File: src/rtl/hslp_pkg.sv
// Shared types and defaults for the approximate-multiplier dot accumulator.
// Holds the frame FSM encoding and the default parameter values.
package hslp_pkg;

  typedef enum logic [1:0] {
    IDLE  = 2'd0,
    ACCUM = 2'd1,
    HOLD  = 2'd2
  } hslp_state_t;

  localparam int ACC_W_DEF   = 24;
  localparam int MAX_LEN_DEF = 256;

endpackage

File: src/rtl/hslp_sat_add.sv
// Unsigned saturating adder: W-bit accumulator plus 16-bit product.
// Clamps to all-ones when the W+1-bit sum carries out.
module hslp_sat_add #(
  parameter int W = 24
) (
  input  logic [W-1:0] a,
  input  logic [15:0]  b,
  output logic [W-1:0] s,
  output logic         ovf
);

  logic [W:0] a_w;
  logic [W:0] b_w;
  logic [W:0] sum_w;

  always_comb begin
    a_w       = '0;
    a_w[W-1:0] = a;
    b_w       = '0;
    b_w[15:0] = b;
    sum_w     = a_w + b_w;
    ovf       = sum_w[W];
    s         = ovf ? '1 : sum_w[W-1:0];
  end

endmodule

File: src/rtl/hslp_dot_acc.sv
// Frame accumulator for 16-bit products with saturation and beat count.
// Result is held in HOLD until the downstream handshake completes.
module hslp_dot_acc
  import hslp_pkg::*;
#(
  parameter int ACC_W   = ACC_W_DEF,
  parameter int MAX_LEN = MAX_LEN_DEF,
  parameter int CW      = $clog2(MAX_LEN + 1)
) (
  input  logic             clk,
  input  logic             rst_n,
  input  logic             prod_valid,
  input  logic [15:0]      prod,
  input  logic             prod_last,
  output logic             prod_ready,
  output logic             sum_valid,
  input  logic             sum_ready,
  output logic [ACC_W-1:0] sum,
  output logic [CW-1:0]    sum_count,
  output logic             sum_ovf
);

  localparam logic [CW-1:0] MAX_C = CW'(MAX_LEN);

  hslp_state_t      state_q, state_d;
  logic [ACC_W-1:0] acc_q, acc_d;
  logic [CW-1:0]    cnt_q, cnt_d;
  logic             ovf_q, ovf_d;
  logic [ACC_W-1:0] sum_q, sum_d;
  logic [CW-1:0]    sum_count_q, sum_count_d;
  logic             sum_ovf_q, sum_ovf_d;

  logic [ACC_W-1:0] add_s;
  logic             add_ovf;
  logic [ACC_W-1:0] ext_prod;
  logic [ACC_W-1:0] beat_acc;
  logic [CW-1:0]    beat_cnt;
  logic             beat_ovf;
  logic             fire;
  logic             in_acc;

  hslp_sat_add #(
    .W (ACC_W)
  ) u_add (
    .a   (acc_q),
    .b   (prod),
    .s   (add_s),
    .ovf (add_ovf)
  );

  assign prod_ready = (state_q != HOLD);
  assign sum_valid  = (state_q == HOLD);
  assign sum        = sum_q;
  assign sum_count  = sum_count_q;
  assign sum_ovf    = sum_ovf_q;

  always_comb begin
    ext_prod       = '0;
    ext_prod[15:0] = prod;
    in_acc         = (state_q == ACCUM);
    fire           = prod_valid && prod_ready;
    // A beat in IDLE opens a fresh frame; in ACCUM it folds into the sum.
    beat_acc = in_acc ? add_s : ext_prod;
    beat_cnt = in_acc ? cnt_q + CW'(1) : CW'(1);
    beat_ovf = in_acc ? (ovf_q | add_ovf) : 1'b0;

    state_d     = state_q;
    acc_d       = acc_q;
    cnt_d       = cnt_q;
    ovf_d       = ovf_q;
    sum_d       = sum_q;
    sum_count_d = sum_count_q;
    sum_ovf_d   = sum_ovf_q;

    case (state_q)
      IDLE, ACCUM: begin
        if (fire) begin
          acc_d = beat_acc;
          cnt_d = beat_cnt;
          ovf_d = beat_ovf;
          if (prod_last || beat_cnt == MAX_C) begin
            state_d     = HOLD;
            sum_d       = beat_acc;
            sum_count_d = beat_cnt;
            sum_ovf_d   = beat_ovf;
          end else begin
            state_d = ACCUM;
          end
        end
      end
      HOLD: begin
        if (sum_ready) state_d = IDLE;
      end
      default: state_d = IDLE;
    endcase
  end

  always_ff @(posedge clk or negedge rst_n) begin
    if (!rst_n) begin
      state_q     <= IDLE;
      acc_q       <= '0;
      cnt_q       <= '0;
      ovf_q       <= 1'b0;
      sum_q       <= '0;
      sum_count_q <= '0;
      sum_ovf_q   <= 1'b0;
    end else begin
      state_q     <= state_d;
      acc_q       <= acc_d;
      cnt_q       <= cnt_d;
      ovf_q       <= ovf_d;
      sum_q       <= sum_d;
      sum_count_q <= sum_count_d;
      sum_ovf_q   <= sum_ovf_d;
    end
  end

endmodule

File: config.mk
export PLATFORM = ihp-sg13g2
export DESIGN_NAME = hslp_dot_acc
export DESIGN_NICKNAME = d
export VERILOG_FILES = /design/src/rtl/hslp_pkg.sv /design/src/rtl/hslp_sat_add.sv /design/src/rtl/hslp_dot_acc.sv
export SDC_FILE = /design/constraint.sdc
export NUM_CORES = 1
export LEC_CHECK = 0
export BUFFER_PORTS_ARGS = -buffer_cell sg13g2_buf_2
export CAP_MARGIN = 20
export CORE_UTILIZATION = 55
export DETAILED_ROUTE_END_ITERATION = 7
export PLACE_DENSITY = 0.79
export SYNTH_ARGS = -nofsm -noshare
export SYNTH_HDL_FRONTEND = slang
export SYNTH_SLANG_ARGS = --single-unit
File: constraint.sdc
create_clock -name clk -period 3.9 [get_ports clk]
set_input_delay 0.975 -clock clk [delete_from_list [all_inputs] [get_ports clk]]
set_output_delay 0.975 -clock clk [all_outputs]
set_load 0.01 [all_outputs]
==> out/qor.yml, run 1 <==
routing:
  drtAntennaViolNets: 0
  firstDrtPassIters: 4
  wl_metal4_um: 949
  drc: 0
  wl_metal2_mm: 8.75
  wire_per_inst_um: 26.4
  drt_iter0_drc: 413
  dr_wl_metal3_mm: 7.73
  vias_per_cell: 6.73
  wirelength_mm: 17.4
  vias: 4451
cells_and_area:
  area.sequential_um2: 3430
  nets: 674
  diodes: 0
  final_cell_mix: "70 x dfrbpq_1, 69 x o21ai_1, 56 x buf_2, 51 x nor2_1, 51 x buf_1"
  nFillCells: 803
  drive_gt1_frac: 0.115
  area_delta_synth_final_pct: 8.25
  multi_input_area_um2: 4460
  layout_commonest_cell: "dfrbpq_1"
power:
  cellPowerDensity_nw_per_um2: 293
  switchingPower_mw: 0.803
  swShare: 0.294
  clkPwrFrac: 0.195
  p_comb_frac: 0.313
  seqPwrFrac: 0.492
  power.leakage_nw: 408
  power.internal_mw: 1.93
  ir_drop_uv: 4610
floorplanning:
  taps: 0
  coreArea_um2: 15100
  initial_core_util: 0.571
  ios: 57
  rows: 32
  dieHeight_um: 160
  die_x_um: 160
  die_area_um2: 25700
worst_setup_path:
  required_ns: 4.12
  critPathMaxStageDelay_ns: 0.38
  crit_chain: "buf_2, a21o_2, a221oi_1, o21ai_1, nand4_1, a22oi_1, or2_1, buf_1, a21oi_2, buf_1, a221oi_1, mux2_1"
  reg2reg_depth: 11
  reg2reg_from: "acc_q[1]"
  worstSetupPathType: "input pin to flip-flop"
  end_kind: "flip-flop"
  critPathSlowestCell: "o21ai_1"
  path_max_fanout: 8
  r2r-end: "acc_q[5]"
  critPathArrivalTime_ns: 3.29
  critPathBufInv: 3
  start_kind: "input pin"
  regToRegSetupSlack_ns: 1.31
  path_delay_family: "compound AO/OA/AOI/OAI gates"
sta:
  finalClockSkew_ns: 0.00505
  hold_viol: 0
  fin_setup_tns_ns: 0
  relSlewSlack: 0.801
  min_period_over_period: 0.789
  hold_slack_ns: 0.283
  fmax_ghz: 0.325
  drv_fanout: 1
  setup_viol: 0
  rsz0062_at_grt: "false"
  tightestPinTransition_ns: 0.499
  period_needed_ns: 3.08
  finalMaxSlewViolations: 0
placement:
  post-dp-hpwl_mm: 13.3
  place.gp.congestion: 0.471
  portBuffers: 56
synthesis:
  syn_nets: 612
  synth_comb_area_leader: "compound AO/OA/AOI/OAI gates"
  netlist_instances: 591
  syn_avg_cell_area_um2: 14.6
  ys_dominant_reg_cell: "dfrbpq_1"
  ys_warn_count: 1
  synthSimpleGateAreaFrac: 0.210
  ys_seq_area_frac: 0.398
  syn_area_um2: 8620
  synth_xor_area_frac: 0.0455
  synth_compound_area_frac: 0.213
  synth_seq_cells: 70
  synth_cell_types: 32
  muxShareOfSynthArea: 0.0484
global_route:
  antenna_found_initial: 0
  grt_usage: 0.0941
  grt_max_degree: 17
  grt_pass1_wl_mm: 28.3
  grt_pass1_vias: 4424
  overflow: 0
cts:
  tritoncts: "built"
  cts_root_buffer: "buf_4"
  clk_latency_ns: 0.34
  h-tree-depth: 4
  cts.clk_slew.worst_paths_ns: 0.04
  cts_made_buffers: 17
  clockBufferDepth: 2
  cts_sinks: 70
  ctsResizeCount: 0
  cts_setup_buffers: 0
  cts_hold_buf: 0
hold_path:
  worstHoldPathType: "flip-flop to flip-flop"
  holdPathEnd: "sum[2]"
  hold_start: "sum[2]"
  hold_depth: 2
status:
  status: "finished with violations"
  violations: "max-fanout violations"
run:
  drv_cap: 0
metrics by stage:
step	cell area (µm²)	cells	utilization	setup WS [ns]	power (mW)
6_report	9330	661	0.618	0.824	2.73
5_1_grt	9330	661	0.618	0.608	2.89
4_1_cts	9330	661	0.618	0.881	2.72
3_5_place_dp	8890	634	0.589	0.569	2.19
3_3_place_gp	8890	634	0.589	0.694	2.15
2_1_floorplan	8620	591	-	1.31	1.99
how the worst max path moves through the flow:
stage | depth (start not counted) | end | from | slack, ns
global route | 12 | sum[8] | prod[0] | 0.61
CTS | 12 | sum[5] | prod[0] | 0.88
finish | 12 | acc_q[5] | prod[0] | 0.82
global placement | 12 | sum[9] | prod[0] | 0.69
detailed placement | 12 | acc_q[5] | prod[0] | 0.57
floorplan | 13 | acc_q[18] | prod[0] | 1.31
worst min-delay path, stage by stage (launching register included):
cell and delay (ns):
dfrbpq_1 0.18, nand2_1 0.04, o21ai_1 0.04
Yosys cell counts (9+ instances only):
cell      number  area, µm²
a21o_1        26        330
a21oi_1       49        445
a221oi_1      23        334
and2_1        20        181
buf_1         33        240
buf_2         19        172
buf_4          9        131
dfrbpq_1      70       3430
inv_1         22        120
mux2_1        23        417
nand2_1       43        312
nand2b_1      21        191
nand3_1       18        163
nor2_1        51        370
nor2b_1        9       81.6
nor3_1        15        136
o21ai_1       69        626
xnor2_1       18        261
xor2_1         9        131
flip-flops by register name (all words and copies together), names as in the netlist:
| register | count |
|---|---|
| sum | 24 |
| sum_ovf | 1 |
| ovf_q | 1 |
| acc_q | 24 |
| cnt_q | 9 |
| state_q | 2 |
| sum_count | 9 |
cell type report:
type	count	area share
inverters	22	0.0128
flip-flops and latches	70	0.367
repair buffers	107	0.0941
clock inverters	10	0.00583
multi-input cells	435	0.478
clock buffers	17	0.0420
power by group through the flow:
stage	combinational, mW	sequential, mW	clock [mW]
final	0.854	1.34	0.531
after global routing	0.952	1.36	0.575
after CTS	0.848	1.34	0.534
after detailed placement	0.838	1.35	0
after global placement	0.810	1.34	0
after floorplan	0.696	1.30	0
metal layers:
metal	vias to the layer above	part of all wire	GRT usage
Metal1	2228	-	-
Metal2	2068	0.50	0.238
Metal3	155	0.44	0.145
Metal4	0	0.054	0.00494
Metal5	-	0	0
logic make-up after synthesis:
| kind of cell | after synthesis |
|---|---|
| mux | 23 |
| simple gates | 209 |
| xor+xnor | 27 |
| buf+inv | 86 |
| compound gates | 176 |
| flops | 70 |
Note: power is estimated with default switching activity, not from simulation.
==> run 2, diff against run 1 <==
- CORE_UTILIZATION: 55 -> 54
- PLACE_DENSITY: 0.79 -> 0.8
- clock period: 3.9 -> 2.8 ns (I/O delays scaled with it)
==> run 2 against run 1 <==
  * The run still ends with max-fanout violations unresolved
  * Non-clock buffer count is 7 higher
  * Cell area is 0.74% higher
  * Cell count is 1.1% higher
  * Utilization is 1.9 points lower
  * Clock skew is 0.0013 ns higher
  * Sequential power is 40% higher
==> out/qor.yml, run 2 (synthesis results as in run 1) <==
hold_path:
  worstHoldPathType: "flip-flop to flip-flop"
  hold_depth: 2
  hold_start: "sum[4]"
  holdPathEnd: "sum[4]"
global_route:
  overflow: 0
  grt_max_degree: 17
  grt_pass1_vias: 4360
  grt_usage: 0.0900
  antenna_found_initial: 0
  grt_pass1_wl_mm: 27.6
cts:
  cts_sinks: 70
  cts_hold_buf: 0
  clockBufferDepth: 2
  cts_made_buffers: 17
  clk_latency_ns: 0.34
  h-tree-depth: 4
  tritoncts: "built"
  cts_setup_buffers: 0
  ctsResizeCount: 0
  cts.clk_slew.worst_paths_ns: 0.03
  cts_root_buffer: "buf_4"
routing:
  dr_wl_metal3_mm: 7.01
  vias: 4457
  wire_per_inst_um: 25.4
  drt_iter0_drc: 314
  wirelength_mm: 17.0
  vias_per_cell: 6.67
  firstDrtPassIters: 5
  drtAntennaViolNets: 0
  drc: 0
  wl_metal2_mm: 9.10
  wl_metal4_um: 878
cells_and_area:
  area.sequential_um2: 3430
  nFillCells: 819
  drive_gt1_frac: 0.124
  fin_area_um2: 9400
  multi_input_area_um2: 4460
  area_delta_synth_final_pct: 9.05
  diodes: 0
  layoutNonFillerInstCount: 668
  final_cell_mix: "70 x dfrbpq_1, 69 x o21ai_1, 62 x buf_2, 51 x nor2_1, 51 x buf_1"
  nets: 681
  layout_commonest_cell: "dfrbpq_1"
worst_setup_path:
  reg2reg_from: "cnt_q[1]"
  critPathSlowestCell: "nor2_1"
  regToRegSetupSlack_ns: 0.55
  end_kind: "flip-flop"
  required_ns: 3.01
  r2r-end: "sum[9]"
  reg2reg_depth: 9
  worstSetupPathType: "flip-flop to flip-flop"
  crit_chain: "and4_1, and2_1, nand4_1, nor2_1, a21oi_1, nor2_1, buf_2, buf_2, mux2_1"
  critPathMaxStageDelay_ns: 0.32
  start_kind: "flip-flop"
  critPathArrivalTime_ns: 2.47
  path_max_fanout: 8
sta:
  fmax_ghz: 0.444
  hold_viol: 0
  finalMaxSlewViolations: 0
  fin_setup_tns_ns: 0
  hold_slack_ns: 0.284
  rsz0062_at_grt: "false"
  finalClockSkew_ns: 0.00632
  tightestPinTransition_ns: 0.388
  drv_fanout: 1
  setup_viol: 0
  min_period_over_period: 0.804
  period_needed_ns: 2.25
  relSlewSlack: 0.845
power:
  power.leakage_nw: 447
  report.power.total_mw: 3.81
  ir_drop_uv: 11700
  cellPowerDensity_nw_per_um2: 405
floorplanning:
  dieHeight_um: 161
  coreArea_um2: 15700
  initial_core_util: 0.550
  die_area_um2: 26000
  taps: 0
  die_x_um: 161
  ios: 57
  rows: 33
run:
  drv_cap: 0
placement:
  post-dp-hpwl_mm: 13.1
  portBuffers: 56
  place.gp.congestion: 0.477
  dp_cells: 641
  dpl-instance-area_um2: 8950
status:
  status: "finished with violations"
  violations: "max-fanout violations"
==> run 2: cell types whose count changed in the layout (fill, tap and decap cells not counted) <==
cell   before  now
buf_2      56   62
buf_4       1    2
==> run 2: metal layers <==
metal | vias up | track usage | part of all wire
Metal1 | 2250 | - | -
Metal2 | 2020 | 0.235 | 0.54
Metal3 | 187 | 0.134 | 0.41
Metal4 | 0 | 0.00332 | 0.052
Metal5 | - | 0 | 0
==> run 2: cell type report <==
class                           count  area share
Clock inverter                     10     0.00579
Timing Repair Buffer              114       0.101
Sequential cell                    70       0.365
Clock buffer                       17      0.0417
Inverter                           22      0.0127
Multi-Input combinational cell    435       0.474
==> run 2: per-stage QoR <==
step / setup WS, ns / utilization
final: 0.548 / 0.599
after global routing: 0.411 / 0.599
after floorplan: 0.486 / -
after CTS: 0.566 / 0.599
after global placement: 0.300 / 0.571
after detailed placement: 0.252 / 0.571
==> run 2: report_power, final <==
group	internal (mW)	total [mW]	switching [mW]
Sequential	1.71	1.87	0.164
Clock	0.441	0.739	0.297
Combinational	0.543	1.20	0.659
==> run 2: worst max path at each step <==
stage                 to  slack (ns)      from
2_1_floorplan  acc_q[18]        0.49   prod[0]
5_1_grt         acc_q[7]        0.41  prod[10]
3_3_place_gp      sum[9]        0.30   prod[0]
4_1_cts           sum[9]        0.57  cnt_q[1]
6_report          sum[9]        0.55  cnt_q[1]
3_5_place_dp      sum[9]        0.25   prod[0]
==> run 2: critical path, delay by kind of cell, from the launching register on <==
kind,cells,cell delay [ns]
muxes,1,0.18
and+or+nand+nor,5,1.18
AOI/OAI and AO/OA,1,0.11
buffers and inverters,2,0.39
DFF,1,0.26
==> run 3, diff against run 2 <==
- ABC_AREA: unset -> 1
- CORE_UTILIZATION: 54 -> 55
- clock period: 2.8 -> 2.28 ns (I/O delays scaled with it)
==> run 3 against run 2 <==
  * Sequential power grew 12%
  * Routed wire length shrank 19%
  * Cell area shrank 10%
  * Cell count shrank 2.1%
  * Critical path depth grew 14
  * Largest cell class is now flip-flops and latches
  * Power grew 2.0%
  * The run still ends with max-fanout violations unresolved
  * Via count shrank 16%
  * Clock power grew 21%
==> out/qor.yml, run 3 <==
sta:
  period_needed_ns: 2.10
  setup_viol: 0
  hold_viol: 0
  finalMaxSlewViolations: 0
  rsz0062_at_grt: "false"
  fmax_ghz: 0.476
  drv_fanout: 1
  worst_slack_ns: 0.179
  relSlewSlack: 0.906
  tightestPinTransition_ns: 0.235
  min_period_over_period: 0.922
  finalClockSkew_ns: 0.00646
worst_setup_path:
  reg2reg_from: "acc_q[0]"
  r2r-end: "sum[22]"
  start_kind: "input pin"
  regToRegSetupSlack_ns: 0.26
  reg2reg_depth: 22
  worstSetupPathType: "input pin to flip-flop"
  end_kind: "flip-flop"
  path_max_fanout: 4
  required_ns: 2.48
  critPathArrivalTime_ns: 2.30
routing:
  firstDrtPassIters: 4
  drtAntennaViolNets: 0
  wirelength_mm: 13.8
  drc: 0
  vias: 3736
  drt_iter0_drc: 277
  vias_per_cell: 5.71
  wire_per_inst_um: 21.1
synthesis:
  ys_dominant_reg_cell: "dfrbpq_1"
  netlist_instances: 534
  syn_area_um2: 7230
  synth_seq_cells: 70
  yosysTopAreaCell: "dfrbpq_1"
  synth_xor_area_frac: 0.0321
  syn_nets: 555
  synth_cell_types: 21
  yosysMostFrequentCell: "nand2_1"
  synthTopCellsByCount: "170 x nand2_1, 70 x dfrbpq_1, 65 x nand3_1"
  synth_compound_area_frac: 0.0580
  synth_comb_area_leader: "simple AND/OR/NAND/NOR gates"
  ys_warn_count: 1
  syn_avg_cell_area_um2: 13.5
  muxShareOfSynthArea: 0.0100
  yosysTopAreaCellShare: 0.474
  synth_area_leaders: "dfrbpq_1 47%, nand2_1 17%, nand3_1 8.2%"
  synthSimpleGateAreaFrac: 0.352
  ys_seq_area_frac: 0.474
floorplanning:
  rows: 29
  initial_core_util: 0.577
  taps: 0
  dieHeight_um: 150
  ios: 57
  die_area_um2: 22400
  coreArea_um2: 12500
  die_x_um: 150
placement:
  post-place-ws_ns: -0.150
  portBuffers: 56
  post-dp-hpwl_mm: 10.8
  place.gp.congestion: 0.486
cells_and_area:
  drive_gt1_frac: 0.156
  nFillCells: 636
  layout_commonest_cell: "nand2_1"
  final_cell_mix: "169 x nand2_1, 70 x dfrbpq_1, 68 x inv_1, 65 x nand3_1, 63 x buf_2"
  post-route-util: 0.673
  multi_input_area_um2: 3270
  area_delta_synth_final_pct: 16.6
  area.sequential_um2: 3430
  nets: 667
  diodes: 0
cts:
  cts_root_buffer: "buf_4"
  cts_hold_buf: 0
  cts.clk_slew.worst_paths_ns: 0.03
  cts_made_buffers: 17
  clk_latency_ns: 0.33
  clockBufferDepth: 2
  cts_sinks: 70
  h-tree-depth: 4
  tritoncts: "built"
global_route:
  antenna_found_initial: 0
  grt_pass1_vias: 3802
  grt_usage: 0.0871
  grt_pass1_wl_mm: 22.6
  grt_max_degree: 17
  overflow: 0
power:
  power.leakage_nw: 305
  ir_drop_uv: 25600
  cellPowerDensity_nw_per_um2: 461
  report.power.total_mw: 3.89
hold_path:
  holdPathEnd: "sum_count[5]"
  hold_depth: 2
  hold_start: "sum_count[5]"
  worstHoldPathType: "flip-flop to flip-flop"
status:
  status: "finished with violations"
  violations: "max-fanout violations"
run:
  drv_cap: 0
==> run 3: cell count changes after synthesis, moves of 20 or more <==
cell	delta
a21o_1	-26
a21oi_1	-27
a221oi_1	-23
and2_1	-20
inv_1	+37
nand2_1	+127
nand3_1	+47
o21ai_1	-48
==> run 3: layer usage <==
layer	GRT usage	vias to the layer above	wire, µm
Metal1	-	1963	-
Metal5	0	-	5
Metal3	0.135	124	5800
Metal4	0.000822	2	735
Metal2	0.222	1647	7260
==> run 3: where the power goes <==
part	total, mW	switching, mW	internal, mW
logic	0.889	0.511	0.378
registers	2.10	0.104	2.00
clock network	0.892	0.351	0.541
total	3.89	0.965	2.92
==> run 3: what timing repair did <==
action / CTS / global route
setup buffers: 0 / 2
setup endpoints to repair: 0 / 25
gates resized for setup: 0 / 4
==> run 3: cells by family after synthesis <==
kind of cell | after synthesis
xor+xnor | 16
flops | 70
buf+inv | 81
compound gates | 45
mux | 4
simple gates | 318
==> run 3: cell type report <==
class | count | area share
flip-flops and latches | 70 | 0.407
clock buffers | 17 | 0.0465
inverters | 59 | 0.0383
repair buffers | 115 | 0.113
multi-input cells | 383 | 0.389
clock inverters | 10 | 0.00646
==> run 3: worst max path at each step <==
stage                     depth (start not counted)      from      end
after floorplan                                  24   prod[0]    ovf_q
after global placement                           24   prod[0]   sum[4]
after detailed placement                         24   prod[0]   sum[5]
after CTS                                        19  cnt_q[0]  sum[10]
after global routing                             24   prod[0]  sum[15]
final                                            23   prod[0]  sum[22]
==> run 3: worst max-delay path, stage by stage <==
cell and delay (ns):
buf_2 0.07, nand2_2 0.05, o21ai_1 0.16, nand2_2 0.08
nand2_2 0.05, nand2_2 0.06, nand2_2 0.05, nand2_2 0.05
nand2_2 0.03, nand3_1 0.10, nand2_2 0.05, nand3_1 0.09
nand2_2 0.05, nand2_2 0.05, nand2_2 0.04, nand3_1 0.08
nand2_2 0.05, nand2_2 0.05, nand2_2 0.05, nand3_1 0.20
o21ai_1 0.20, nand3_1 0.10, o21ai_1 0.06
==> run 3: metrics by stage <==
stage                     hold WS, ns  TNS (ns)  cell area, µm²  instances
after CTS                       0.291         0            8400        652
after floorplan                 0.271         0            7230        534
after global routing            0.307         0            8430        654
final                           0.286         0            8430        654
after global placement          0.279     -1.27            7960        625
after detailed placement        0.280     -5.19            7960        625
